===== config.mk =====
export PLATFORM = ihp-sg13g2
export DESIGN_NAME = mem_port_arbiter
export DESIGN_NICKNAME = d
export VERILOG_FILES = /design/src/rtl/mips_pkg.sv /design/src/rtl/arb_starve_ctr.sv /design/src/rtl/mem_port_arbiter.sv
export SDC_FILE = /design/constraint.sdc
export NUM_CORES = 1
export LEC_CHECK = 0
export CORE_ASPECT_RATIO = 0.8
export CORE_UTILIZATION = 34
export CTS_CLUSTER_DIAMETER = 100
export CTS_CLUSTER_SIZE = 4
export DETAILED_ROUTE_END_ITERATION = 6
export DONT_BUFFER_PORTS = 1
export PLACE_DENSITY = 0.6
export SYNTH_ARGS = -nofsm -noshare
export SYNTH_HDL_FRONTEND = slang
export SYNTH_SLANG_ARGS = --single-unit

===== constraint.sdc =====
create_clock -name clk -period 1.88 [get_ports clk]
set_clock_uncertainty 0.2 [all_clocks]
set_input_delay 0.282 -clock clk [delete_from_list [all_inputs] [get_ports clk]]
set_output_delay 0.282 -clock clk [all_outputs]
set_load 0.005 [all_outputs]

===== src/rtl/mips_pkg.sv =====
// Shared types and width defaults for the memory-port arbiter slice.
package mips_pkg;

  localparam int ADDRESS_WIDTH = 32;
  localparam int DATA          = 32;

  // Arbiter sequencing: IDLE and RESP both arbitrate, WAIT blocks the port.
  typedef enum logic [1:0] {
    IDLE = 2'd0,
    WAIT = 2'd1,
    RESP = 2'd2
  } arb_state_e;

  // Identity of the requester that owns the outstanding read.
  typedef enum logic {
    REQ_IF = 1'b0,
    REQ_LS = 1'b1
  } req_id_e;

endpackage


===== src/rtl/arb_starve_ctr.sv =====
// Saturating count of consecutive arbitrations the fetch port has lost to
// load/store. starved_o tells the arbiter to let fetch win the next one.
module arb_starve_ctr #(
  parameter int STARVE_MAX = 4
) (
  input  logic clk,
  input  logic reset,
  input  logic if_req_i,
  input  logic if_gnt_i,
  input  logic ls_gnt_i,
  output logic starved_o
);

  localparam logic [3:0] CNT_MAX = 4'(STARVE_MAX);

  logic [3:0] cnt_q, cnt_d;

  // Next count: clear when fetch is idle or served, bump when it loses.
  always_comb begin
    // NOTE: assign a default first so every path drives cnt_d; otherwise a latch is inferred.
    cnt_d = cnt_q;
    if (!if_req_i || if_gnt_i) begin
      cnt_d = '0;
    end else if (ls_gnt_i && (cnt_q != CNT_MAX)) begin
      cnt_d = cnt_q + 4'd1;
    end
  end

  // Counter register with synchronous reset.
  always_ff @(posedge clk) begin
    // NOTE: sequential state uses non-blocking (<=) so all flops update together at the edge.
    if (reset) begin
      cnt_q <= '0;
    end else begin
      cnt_q <= cnt_d;
    end
  end

  assign starved_o = (cnt_q == CNT_MAX);

endmodule


===== src/rtl/mem_port_arbiter.sv =====
// Two-requester arbiter (instruction fetch, load/store) for one memory port.
// One transaction outstanding at most; load/store has priority unless fetch
// has been starved STARVE_MAX arbitrations in a row.
// Optional: define ARB_STATS_EN to add 32-bit grant counters if_acc_cnt and
// ls_acc_cnt.
module mem_port_arbiter
  import mips_pkg::*;
#(
  parameter int ADDR_W     = ADDRESS_WIDTH,
  parameter int DATA_W     = DATA,
  parameter int MEM_LAT    = 2,
  parameter int STARVE_MAX = 4
) (
  input  logic              clk,
  input  logic              reset,
  input  logic              if_req,
  input  logic [ADDR_W-1:0] if_addr,
  output logic              if_gnt,
  output logic              if_rvalid,
  output logic [DATA_W-1:0] if_rdata,
  input  logic              ls_req,
  input  logic              ls_we,
  input  logic [ADDR_W-1:0] ls_addr,
  input  logic [DATA_W-1:0] ls_wdata,
  output logic              ls_gnt,
  output logic              ls_rvalid,
  output logic [DATA_W-1:0] ls_rdata,
  output logic              mem_en,
  output logic              mem_we,
  output logic [ADDR_W-1:0] mem_addr,
  output logic [DATA_W-1:0] mem_wdata,
  input  logic [DATA_W-1:0] mem_rdata,
  output logic              stall_o
`ifdef ARB_STATS_EN
  ,
  output logic [31:0]       if_acc_cnt,
  output logic [31:0]       ls_acc_cnt
`endif
);

  // Index of the last WAIT cycle, where mem_rdata is valid.
  localparam logic [2:0] LAT_LAST = 3'(MEM_LAT - 1);

  arb_state_e        state_q;
  req_id_e           owner_q;
  logic [2:0]        lat_q;
  logic [DATA_W-1:0] if_rdata_q, ls_rdata_q;

  logic starved;
  logic arb_en;
  logic pick_if;
  logic read_gnt;

  arb_starve_ctr #(
    .STARVE_MAX (STARVE_MAX)
  ) u_starve (
    .clk       (clk),
    .reset     (reset),
    .if_req_i  (if_req),
    .if_gnt_i  (if_gnt),
    .ls_gnt_i  (ls_gnt),
    .starved_o (starved)
  );

  // Arbitration happens in IDLE and RESP; reset suppresses every grant so the
  // port is quiet during the reset cycle itself.
  assign arb_en   = !reset && (state_q != WAIT);
  assign pick_if  = if_req && (starved || !ls_req);
  assign if_gnt   = arb_en && pick_if;
  assign ls_gnt   = arb_en && ls_req && !pick_if;
  assign read_gnt = if_gnt || (ls_gnt && !ls_we);
  assign stall_o  = arb_en && ((if_req && !if_gnt) || (ls_req && !ls_gnt));

  // Memory port: steer the winner's command straight onto the port.
  always_comb begin
    mem_en    = if_gnt || ls_gnt;
    mem_we    = ls_gnt && ls_we;
    mem_addr  = '0;
    mem_wdata = '0;
    if (if_gnt) begin
      mem_addr = if_addr;
    end else if (ls_gnt) begin
      mem_addr  = ls_addr;
      mem_wdata = ls_wdata;
    end
  end

  // Transaction sequencer: track the outstanding read, wait out the memory
  // latency, capture the data for its owner and present it for one cycle.
  always_ff @(posedge clk) begin
    if (reset) begin
      state_q    <= IDLE;
      owner_q    <= REQ_IF;
      lat_q      <= '0;
      if_rdata_q <= '0;
      ls_rdata_q <= '0;
    end else begin
      case (state_q)
        IDLE, RESP: begin
          if (read_gnt) begin
            state_q <= WAIT;
            owner_q <= if_gnt ? REQ_IF : REQ_LS;
            lat_q   <= '0;
          end else begin
            state_q <= IDLE;
          end
        end
        WAIT: begin
          if (lat_q == LAT_LAST) begin
            state_q <= RESP;
            if (owner_q == REQ_IF) begin
              if_rdata_q <= mem_rdata;
            end else begin
              ls_rdata_q <= mem_rdata;
            end
          end else begin
            lat_q <= lat_q + 3'd1;
          end
        end
        default: state_q <= IDLE;
      endcase
    end
  end

  // A response shown in RESP is dropped if reset hits in that cycle.
  assign if_rvalid = !reset && (state_q == RESP) && (owner_q == REQ_IF);
  assign ls_rvalid = !reset && (state_q == RESP) && (owner_q == REQ_LS);
  assign if_rdata  = if_rdata_q;
  assign ls_rdata  = ls_rdata_q;

`ifdef ARB_STATS_EN
  logic [31:0] if_acc_q, ls_acc_q;

  // Grant counters; they wrap naturally at 2^32.
  always_ff @(posedge clk) begin
    if (reset) begin
      if_acc_q <= '0;
      ls_acc_q <= '0;
    end else begin
      if (if_gnt) if_acc_q <= if_acc_q + 32'd1;
      if (ls_gnt) ls_acc_q <= ls_acc_q + 32'd1;
    end
  end

  assign if_acc_cnt = if_acc_q;
  assign ls_acc_cnt = ls_acc_q;
`endif

endmodule

======== After elaboration in Yosys (flattened, before gate mapping) ========
Cells that the tools add are included.
Widths: inputs -> output; s select.
storage, ports and cells
  flip-flop bits (word level) ............. 74
  latch bits .............................. 0
  RAM bits ................................ 0
  memory bits (read-only) ................. 0
  output and inout bits ................... 135
  logic and storage cells ................. 63
  memories kept ........................... 0
operators by class
  $add $sub $neg .......................... 2
  $mul .................................... 0
  div/mod/pow operators ................... 0
  $lt $le $gt $ge ......................... 0
  equality and inequality tests ........... 9
  shift-type cells ........................ 0
  mux-type cells .......................... 11
  bitwise logic cells ..................... 1
  reduce and logical (&&, ||, !) cells .... 34
operators by type and width
  kind                 number
  $mux 32              4
  $logic_and 1x1->1    14
  $reduce_and 3->1     3
  $logic_not 1->1      7
  $mux 3               2
  $ne 2x2->1 const B   3
  $pmux 3 s2           1
  $logic_or 1x1->1     5
  $add 4x1->4 const B  1
  $eq 4x3->1 const B   1
  $ne 4x3->1 const B   1
  $pmux 2 s2           1
  $reduce_or 2->1      2
  $add 3x1->3 const B  1
  $eq 3x1->1 const B   1
  $eq 2x1->1 const B   1
  $eq 2x2->1 const B   1
  $logic_not 2->1      1
  $mux 1               2
  $mux 2               1
  $ne 2x1->1 const B   1
  $reduce_and 2->1     1
  $reduce_bool 2->1    1
  $not 1->1            1

======== Depth between registers and ports, before layout ========
Gate-level depths: netlist of the first run.
  word-level depth ........................ 9
  mapped depth ............................ 8
  mapped depth without buffers ............ 4

======== Cells and area by module ========
Synthesis of the first run repeated with hierarchy kept, for this count alone.
unflattened totals
  cell total of the unflattened synthesis .. 457
  area total of the unflattened synthesis .. 7176.0 um^2
by module, submodules not included
  module            instances  cells an instance  area each (um^2)  seq. area each (um^2)
  mem_port_arbiter  1          437                6805.8            3429.2
  arb_starve_ctr    1          20                 370.1             196.0

======== Least setup slack after synthesis of the first run ========
OpenSTA, ideal clock, no wires.
  path type ............................... input -> output
  start point ............................. input port reset
  end point ............................... output port mem_wdata[22]
  data arrival time ....................... 996 ps
  required time ........................... 1398 ps
  slack ................................... 402 ps
  cell stages on the path ................. 8
  path buffers ............................ 4
  path through ............................ buf_4 -> nand2b_2 -> nor2_1 -> buf_2 -> and2_1 -> buf_4 -> buf_8 -> and2_1
between the ends
  word-level cells in the longest chain between the ends .. 6
ends and longest elaborated chain
  item                             line                    text
  from (decl)                      mem_port_arbiter.sv:15  input logic reset,
  $logic_not 1->1                  mem_port_arbiter.sv:67  assign arb_en = !reset && (state_q != WAIT);
  $logic_and 1x1->1                mem_port_arbiter.sv:67
  $logic_and 1x1->1 (2 in series)  mem_port_arbiter.sv:70  assign ls_gnt = arb_en && ls_req && !pick_if;
  net ls_gnt                       mem_port_arbiter.sv:25  output logic ls_gnt,
  $mux 32                          mem_port_arbiter.sv:82  end else if (ls_gnt) begin
  $mux 32                          mem_port_arbiter.sv:80  if (if_gnt) begin
  to (decl)                        mem_port_arbiter.sv:31  output logic [DATA_W-1:0] mem_wdata,
The timed path passes the listed nets, and every way through them passes these cells.

======== Worst setup path after layout of the first run ========
  start point ............................. register u_starve.cnt_q[2]
  end point ............................... output port mem_addr[18]
between the ends
  word-level cells in the longest chain between the ends .. 7
ends and longest elaborated chain
  item                    line                    text
  from (decl)             arb_starve_ctr.sv:16    logic [3:0] cnt_q, cnt_d;
  from (signal assigned)  arb_starve_ctr.sv:35    cnt_q <= cnt_d;
  $eq 4x3->1 (*)          arb_starve_ctr.sv:39    assign starved_o = (cnt_q == CNT_MAX);
  $logic_or 1x1->1 (*)    mem_port_arbiter.sv:68  assign pick_if = if_req && (starved || !ls_req);
  $logic_and 1x1->1 (*)   mem_port_arbiter.sv:68
  $logic_not 1->1         mem_port_arbiter.sv:70
  $logic_and 1x1->1       mem_port_arbiter.sv:70
  $mux 32                 mem_port_arbiter.sv:82
  $mux 32 (*)             mem_port_arbiter.sv:80
  to (decl)               mem_port_arbiter.sv:30  output logic [ADDR_W-1:0] mem_addr,
Every way passes the cells marked *; elsewhere a longest branch is shown, timed or not.

==> results by group, run 1 <==
Status
  – Status: finished, violations left
  – Failing checks: fanout limit

Flow run
  – Max Cap Viol: 0

Global route
  – Largest net degree at the start of global routing: 45
  – First-pass GRT wire length: 31.5 mm
  – Vias in the first global route: 3979
  – Initial antenna violation count: 0
  – All-Layer GR Usage: 0.0805
  – Remaining global-route overflow: 0

Setup path
  – CP max stage delay: 190 ps
  – CP Cell Sequence: nor2b_2 -> a21o_1 -> nand3b_1 -> buf_4 -> buf_8 -> buf_1 -> o21ai_1 -> buf_1
  – Worst setup SP type: flip-flop
  – Crit path max-delay cell type: dfrbpq_2
  – RR Endpoint: if_rdata[17]
  – Reg-to-Reg Start: state_q[0]
  – CP arrival: 1330 ps
  – Worst Reg2Reg Path Length in Cells: 7
  – Flop2flop setup slack: 110 ps
  – WP data required: 1400 ps
  – Crit path kind: reg2out
  – Worst-path fanout max: 7
  – CP dominant cell by count: buf_1
  – Critical path endpoint category: output pin

Routing
  – DR pass1 iterations: 4
  – Routed WL: 22.3 mm
  – Via count: 3961
  – Wirelength per Cell: 31.0 um
  – Detail Route Antenna Nets: 0
  – Vias/cell: 5.51
  – Starting DRC count in detailed routing: 208
  – DRC: 0

Placed design
  – Placed cells: 616
  – Detailed Place HPWL: 17.4 mm
  – Area after DPL: 8570 um2
  – Place WS: 168 ps
  – RePlAce Congestion: 0.531
  – PortBufs: 0

Min path
  – Hold Path Stages: 3
  – WHS Endpoint: owner_q
  – Hold Crit Class: in2reg
  – Hold Startpoint: ls_req

Timing
  – Part of the cycle the worst path needs: 0.965
  – Min Tclk post-route: 1810 ps
  – Relative slew slack: 0.888
  – Total Neg Setup Slack: 0 ps
  – Count of final hold-check violations: 0
  – Unrepaired setup endpoints after global routing: yes
  – Count of final setup violators: 0
  – Slack of the critical path: 66.2 ps
  – F_max: 551 MHz
  – Final Max Slew Viols: 0
  – Tightest Pin Transition: 280 ps
  – Max-fanout violation count: 1

Cells and area
  – Nets: 848
  – Post-Layout Inst Area: 10600 um2
  – Fraction of layout cells with a size suffix above 1: 0.246
  – Diode count: 0
  – Post-Layout Cell Count: 719
  – Area delta synth->final: 33.5%

Floorplan
  – Starting Density: 0.352
  – Tap Cells: 0
  – I/O Pins: 268
  – Die area: 35300 um2
  – Die Height: 172 um
  – Row cnt: 35
  – Core ar.: 22500 um2
  – Die X: 206 um

Clock tree
  – CTS tree: built
  – H-Tree Depth: 4
  – Longest Clk Path Bufs: 2
  – CTS buffer count: 17
  – Clk Latency, worst-skew pair: 300 ps
  – TritonCTS Sinks: 74
  – Clock Pin Slew Worst Setup and Hold Paths: 30 ps
  – Clock root buffer: buf_8

Synth
  – Average size of a mapped cell: 15.7 um2
  – Synth top area cells: dfrbpq_1, a21oi_2, nand2_2
  – Synth top cells by count: dfrbpq_1, nand2_1, a21oi_2, nand2_2, inv_1
  – Count leader, synth: dfrbpq_1
  – Top_reg_cell synth: dfrbpq_1
  – Syn Std Cell Area: 7930 um2
  – Cell taking the most area after synthesis: dfrbpq_1
  – FF+latch count, synth: 74
  – Seq/Total Area, Yosys: 0.457
  – Synth unique cells: 28
  – Area share of the largest cell type after synthesis: 0.457
  – Post-synthesis instance total: 506
  – Yosys warnings: 1

Power
  – Worst vdd ir: 4.26 mV
  – Total Power: 4.26 mW
  – Power Density: 402 nW/um2
  – Leak Pwr: 813 nW
==> area by class of cell <==
cell class,count,area [um2]
Clock buffer,17,749
Clock inverter,6,32.7
Fill cell,1346,12000
Inverter,38,207
Tie cell,74,537
Timing Repair Buffer,159,1850
Sequential cell,74,3630
Multi-Input combinational cell,351,3580
==> flip-flops by register name (all words and copies together), names as in the netlist <==
name and flops:
lat_q 3, if_rdata 32, owner_q 1, u_starve.cnt_q 4, state_q 2, ls_rdata 32
==> metrics by stage <==
step,hold slack (ps),utilization
finish,10.6,0.470
global route,3.55,0.470
CTS,3.75,0.460
detailed placement,114,0.380
global placement,109,0.380
floorplan,85.3,-
==> cells in the final DEF (no fill, tap or decap), drive strengths merged <==
cell type	synthesis	final
or4	2	2
dlygate4sd3	0	59
nor2	7	7
nand3	35	35
a221oi	1	1
nor4	4	4
nand3b	2	2
a22oi	1	1
nand2	133	133
nand2b	6	6
o21ai	35	35
buf	42	117
xnor2	3	3
inv	38	44
a21oi	68	68
nor2b	7	7
and2	36	36
tiehi	1	74
dfrbpq	74	74
a21o	1	1
nand4	3	3
nor3	7	7
==> power by group <==
group | switching [mW] | internal (mW)
Sequential | 0.00878 | 2.15
Clock | 0.546 | 1.28
Combinational | 0.146 | 0.122
Total | 0.701 | 3.55
==> critical path, delay by kind of cell, from the launching register on <==
kind | cells | cell delay [ps]
DFF | 1 | 190
AOI/OAI and AO/OA | 2 | 220
and+or+nand+nor | 2 | 250
buffers and inverters | 4 | 370
==> how the worst max path moves through the flow <==
stage / start / to / slack (ps)
after detailed placement: reset / mem_addr[16] / 170
after floorplan: reset / mem_wdata[22] / 400
final: u_starve.cnt_q[2] / mem_addr[18] / 70
after global routing: u_starve.cnt_q[2] / mem_addr[18] / -40
after global placement: reset / mem_wdata[3] / 220
after CTS: reset / state_q[1] / 2
==> kinds of logic (layout without fill, tap and decap cells) <==
| family | Yosys count | count (layout) | synth area share |
|---|---|---|---|
| AOI/OAI and AO/OA | 106 | 106 | 0.164 |
| xor gates and xnor gates | 3 | 3 | 0.00549 |
| DFF | 74 | 74 | 0.457 |
| and+or+nand+nor | 242 | 242 | 0.280 |
| buffers and inverters | 80 | 220 | 0.0926 |
| other | 1 | 74 | 0.000915 |
==> routing by layer <==
layer   routed length, um  part of all wire  up-vias  global-route usage
Metal2              13500              0.60     1862               0.215
Metal4                221            0.0099        0                   0
Metal3               8600              0.39       54               0.119
Metal1                  -                 -     2045                   -
Metal5                  0                 0        -                   0
==> repair_timing <==
item / 4_1_cts / 5_1_grt
setup buffers: 4 / 9
pin swaps: 1 / 8
hold buffers: 59 / 0
gates resized for setup: 7 / 23
setup endpoints to repair: 35 / 64
hold endpoints to repair: 74 / 0
Note: power is estimated with default switching activity, not from simulation.
==> inputs of run 2 (changes only) <==
PLACE_DENSITY = default   (was 0.6)
PLACE_DENSITY_LB_ADDON = 0.1   (was default)
clock period = 1.9 ns   (was 1.88 ns; I/O delays follow)
==> run 2 against run 1 <==
  * Global-route usage is 0.17 points lower
  * Wire length shrank 2.6%
  * The run still ends with fanout limit unresolved
  * Die area unchanged
  * Sequential power about the same
  * Final cell count shrank 4.3%
  * Sequential share of layout area grew 0.90 points
  * Total power is 1.6% lower
  * Register-to-register slack about the same
==> results by group, run 2 (synthesized netlist as in run 1, its figures left out) <==
Status
  – Status: finished, violations left
  – Failing checks: fanout limit

Timing
  – Total Neg Setup Slack: 0 ps
  – Count of final hold-check violations: 0
  – Tightest Pin Transition: 292 ps
  – Min Tclk post-route: 1810 ps
  – Max-fanout violation count: 1
  – Slack of the critical path: 94.7 ps
  – Final Max Slew Viols: 0
  – Part of the cycle the worst path needs: 0.950
  – Relative slew slack: 0.883
  – F_max: 554 MHz
  – Count of final setup violators: 0
  – Unrepaired setup endpoints after global routing: yes
  – Fin Hold WS: 22.7 ps

Cells and area
  – Area delta synth->final: 30.1%
  – Fillers: 1365
  – Post-Layout Inst Area: 10300 um2
  – Nets: 817
  – Fraction of layout cells with a size suffix above 1: 0.247
  – Most frequent cells in the layout: tiehi, nand2_1, dfrbpq_1
  – Most common cell after layout, fill and taps aside: tiehi
  – Diode count: 0

Flow run
  – Max Cap Viol: 0

Clock tree
  – TritonCTS Sinks: 74
  – CTS buffer count: 17
  – Clk Latency, worst-skew pair: 290 ps
  – Clock root buffer: buf_8
  – Longest Clk Path Bufs: 2
  – H-Tree Depth: 4
  – Clock Pin Slew Worst Setup and Hold Paths: 30 ps
  – CTS tree: built

Placed design
  – Detailed Place HPWL: 17.3 mm
  – PortBufs: 0
  – Place WS: 113 ps
  – RePlAce Congestion: 0.516
  – Area after DPL: 8300 um2

Setup path
  – Worst-path fanout max: 7
  – Critical path endpoint category: output pin
  – CP arrival: 1320 ps
  – Worst Reg2Reg Path Length in Cells: 8
  – WP data required: 1410 ps
  – Worst setup SP type: flip-flop
  – Crit path kind: reg2out

Floorplan
  – Tap Cells: 0
  – Starting Density: 0.352
  – Die Height: 172 um
  – Row cnt: 35
  – Core ar.: 22500 um2
  – Die area: 35300 um2
  – I/O Pins: 268
  – Die X: 206 um

Routing
  – Via count: 3822
  – Starting DRC count in detailed routing: 156
  – DRC: 0
  – Routed WL: 21.7 mm
  – Detail Route Antenna Nets: 0
  – Vias/cell: 5.56
  – DR pass1 iterations: 6
  – Wirelength per Cell: 31.6 um

Global route
  – Largest net degree at the start of global routing: 41
  – All-Layer GR Usage: 0.0788
  – Vias in the first global route: 3936
  – Initial antenna violation count: 0
  – First-pass GRT wire length: 30.6 mm
  – Remaining global-route overflow: 0

Power
  – Worst vdd ir: 5.70 mV
  – Power Density: 406 nW/um2
  – Total Power: 4.19 mW
  – Leak Pwr: 828 nW

Min path
  – Hold Path Stages: 4
  – Hold Crit Class: in2reg
==> run 2: cell count changes in the layout (fill, tap and decap cells not counted), sizes merged <==
cell         before  now
buf             117   80
dlygate4sd3      59   65
==> run 2: stage by stage <==
step                std cells  utilization
finish                    688        0.458
global route              688        0.458
CTS                       675        0.451
detailed placement        584        0.368
global placement          584        0.368
floorplan                 579            -
==> run 2: area by class of cell <==
class | count | area [um2] | share of cell area
sequential | 74 | 3630 | 0.352
multi-input combinational | 351 | 3580 | 0.347
timing repair buffer | 128 | 1590 | 0.154
clock buffer | 17 | 749 | 0.0726
tie | 74 | 537 | 0.0521
inverter | 38 | 207 | 0.0200
clock inverter | 6 | 32.7 | 0.00317
==> run 2: final timing paths <==
path / startpoint / end / slack [ps]
min reg2reg: if_rdata[0] / if_rdata[0] / 120
min: ls_req / u_starve.cnt_q[2] / 20
max: u_starve.cnt_q[2] / mem_addr[17] / 90
max reg2reg: state_q[0] / ls_rdata[17] / 110
==> run 2: metal layers <==
layer | track usage | up-vias | wire length (um)
Metal5 | 0 | - | 0
Metal4 | 0 | 0 | 308
Metal3 | 0.130 | 85 | 9500
Metal2 | 0.192 | 1762 | 11900
Metal1 | - | 1975 | -
==> run 2: critical path, stage by stage, from the launching register on <==
cell and delay, ps:
dfrbpq_2 190, nor2b_2 120, a21o_1 130, nand3b_1 130
buf_2 110, buf_1 90, buf_4 100, o21ai_1 150
==> run 2: power by group <==
part,internal [mW],switching (mW),total [mW]
Sequential,2.13,0.00870,2.14
Combinational,0.103,0.137,0.240
Clock,1.27,0.541,1.81
==> run 2: timing repair <==
action,CTS,global route
hold buffers,65,0
pin swaps,3,7
hold endpoints to repair,74,0
setup buffers,3,7
resized for setup,4,20
setup endpoints to repair,16,53
==> inputs of run 3 (changes only) <==
ABC_AREA = 1   (was default)
==> run 3 against run 2 <==
  * The flow still finishes with violations (fanout limit)
  * Global-route usage is 0.42 points lower
  * Wire length is 17% lower
  * Sequential cell count stayed put
  * Clock power hardly changed
  * Sequential power hardly changed
  * Register-to-register slack better by 250 ps
  * Die area is 9.0% lower
  * Design area is 13% lower
  * Via count is 11% lower
  * Critical path type unchanged
==> results by group, run 3 <==
Synth
  – Post-synthesis instance total: 491
  – Yosys warnings: 1
  – Seq/Total Area, Yosys: 0.513
  – FF+latch count, synth: 74
  – Syn Std Cell Area: 7060 um2
  – Synth top area cells: dfrbpq_1, o21ai_1, a21oi_1
  – Synth unique cells: 22
  – Average size of a mapped cell: 14.4 um2
  – Count leader, synth: inv_1
  – Top_reg_cell synth: dfrbpq_1
  – Area share of the largest cell type after synthesis: 0.513
  – Cell taking the most area after synthesis: dfrbpq_1
  – Synth top cells by count: inv_1, o21ai_1, dfrbpq_1, a21oi_1, nand2_1

Cells and area
  – Fillers: 1230
  – Nets: 771
  – Fraction of layout cells with a size suffix above 1: 0.0639
  – Most common cell after layout, fill and taps aside: inv_1
  – Finished Core Util: 0.448
  – Most frequent cells in the layout: inv_1, o21ai_1, dfrbpq_1, tiehi, a21oi_1
  – Area delta synth->final: 27.2%
  – Diode count: 0

Setup path
  – Crit path kind: reg2out
  – WP data required: 1410 ps
  – Critical path endpoint category: output pin
  – Worst Reg2Reg Path Length in Cells: 8
  – CP arrival: 1280 ps
  – Worst setup SP type: flip-flop
  – Worst-path fanout max: 8

Timing
  – Total Neg Setup Slack: 0 ps
  – F_max: 566 MHz
  – Part of the cycle the worst path needs: 0.930
  – Max-fanout violation count: 1
  – Fin Hold WS: 2.28 ps
  – Final Max Slew Viols: 0
  – Count of final setup violators: 0
  – Count of final hold-check violations: 0
  – Relative slew slack: 0.888
  – Tightest Pin Transition: 280 ps
  – Unrepaired setup endpoints after global routing: no
  – Min Tclk post-route: 1770 ps

Power
  – Leak Pwr: 741 nW
  – Worst vdd ir: 4.10 mV
  – Power Density: 470 nW/um2

Placed design
  – RePlAce Congestion: 0.682
  – PortBufs: 0
  – Detailed Place HPWL: 14.6 mm

Routing
  – Metal3 WL post-DR: 8.27 mm
  – Detail Route Antenna Nets: 0
  – Routed WL: 17.9 mm
  – DR pass1 iterations: 4
  – Wirelength per Cell: 27.9 um
  – Wire length on Metal2: 9.48 mm
  – Metal4 wire len: 166 um
  – DRC: 0
  – Vias/cell: 5.31
  – Starting DRC count in detailed routing: 150
  – Via count: 3412

Floorplan
  – Row cnt: 33
  – Tap Cells: 0
  – I/O Pins: 268
  – Die Height: 164 um
  – Die area: 32100 um2
  – Starting Density: 0.352
  – Die X: 196 um
  – Core ar.: 20100 um2

Status
  – Status: finished, violations left
  – Failing checks: fanout limit

Global route
  – Largest net degree at the start of global routing: 17
  – All-Layer GR Usage: 0.0745
  – Vias in the first global route: 3613
  – Remaining global-route overflow: 0
  – First-pass GRT wire length: 26.7 mm
  – Initial antenna violation count: 0

Clock tree
  – Clock Pin Slew Worst Setup and Hold Paths: 30 ps
  – CTS buffer count: 17
  – Clock root buffer: buf_8
  – CTS tree: built
  – H-Tree Depth: 4
  – TritonCTS Sinks: 74
  – Clk Latency, worst-skew pair: 290 ps
  – Longest Clk Path Bufs: 2

Min path
  – Hold Crit Class: in2reg
  – Hold Path Stages: 4

Flow run
  – Max Cap Viol: 0
==> run 3: cell count changes after synthesis, sizes merged, moves of 11 or more <==
cell,previous run,this run
nand2,133,46
inv,38,107
nor2b,7,38
buf,42,31
and2,36,1
nand3,35,7
o21ai,35,98
==> run 3: logic make-up after synthesis <==
kind of cell    after synthesis  synth area share
compound gates              167             0.215
buf+inv                     138             0.137
simple gates                109             0.130
flops                        74             0.513
xor+xnor                      2           0.00411
other cells                   1           0.00103
==> run 3: power breakdown <==
group	internal, mW	switching, mW
clock	1.27	0.541
sequential	2.15	0.0139
combinational	0.109	0.142
total	3.52	0.697
==> run 3: area by class of cell <==
type	count	area (um2)	area share
timing repair buffer	86	982	0.109
multi-input combinational	278	2470	0.275
tie	74	537	0.0598
sequential	74	3630	0.403
clock buffer	17	749	0.0834
clock inverter	6	32.7	0.00363
inverter	107	588	0.0654
==> run 3: metal layers <==
layer / vias up / share of wire / global-route usage
Metal1: 1833 / - / -
Metal2: 1541 / 0.53 / 0.184
Metal3: 38 / 0.46 / 0.121
Metal4: 0 / 0.0093 / 0
Metal5: - / 0 / 0
==> run 3: final timing paths <==
path                      from                 to  slack, ps
min reg2reg  u_starve.cnt_q[2]  u_starve.cnt_q[2]         90
min                     ls_req  u_starve.cnt_q[0]          2
max reg2reg         state_q[0]       if_rdata[15]        360
max          u_starve.cnt_q[2]       mem_addr[26]        130
==> run 3: through the flow <==
step	total power, mW	cell area [um2]	instances	worst slack (ps)
2_1_floorplan	2.33	7590	564	598
3_3_place_gp	2.36	7550	579	355
3_5_place_dp	2.36	7550	579	284
4_1_cts	4.25	8890	636	8.93
5_1_grt	4.36	8980	642	8.77
6_report	4.22	8980	642	134
==> run 3: critical path, cell delays in order (launching register included) <==
cell and delay (ps):
dfrbpq_1 180, inv_1 40, nor2_1 60, nand2_1 70, nand2_1 70, nand3_1 110, inv_2 70, buf_2 130
buf_4 130, nand2_1 60, o21ai_1 70
==> run 3: timing repair <==
action                                  in CTS  in global routing
endpoints found under the hold margin       71                  0
hold buffers                                34                  0
setup buffers                                0                  6
pin swaps                                    0                  6
resized for setup                            3                 13
endpoints found under the setup margin       9                 45
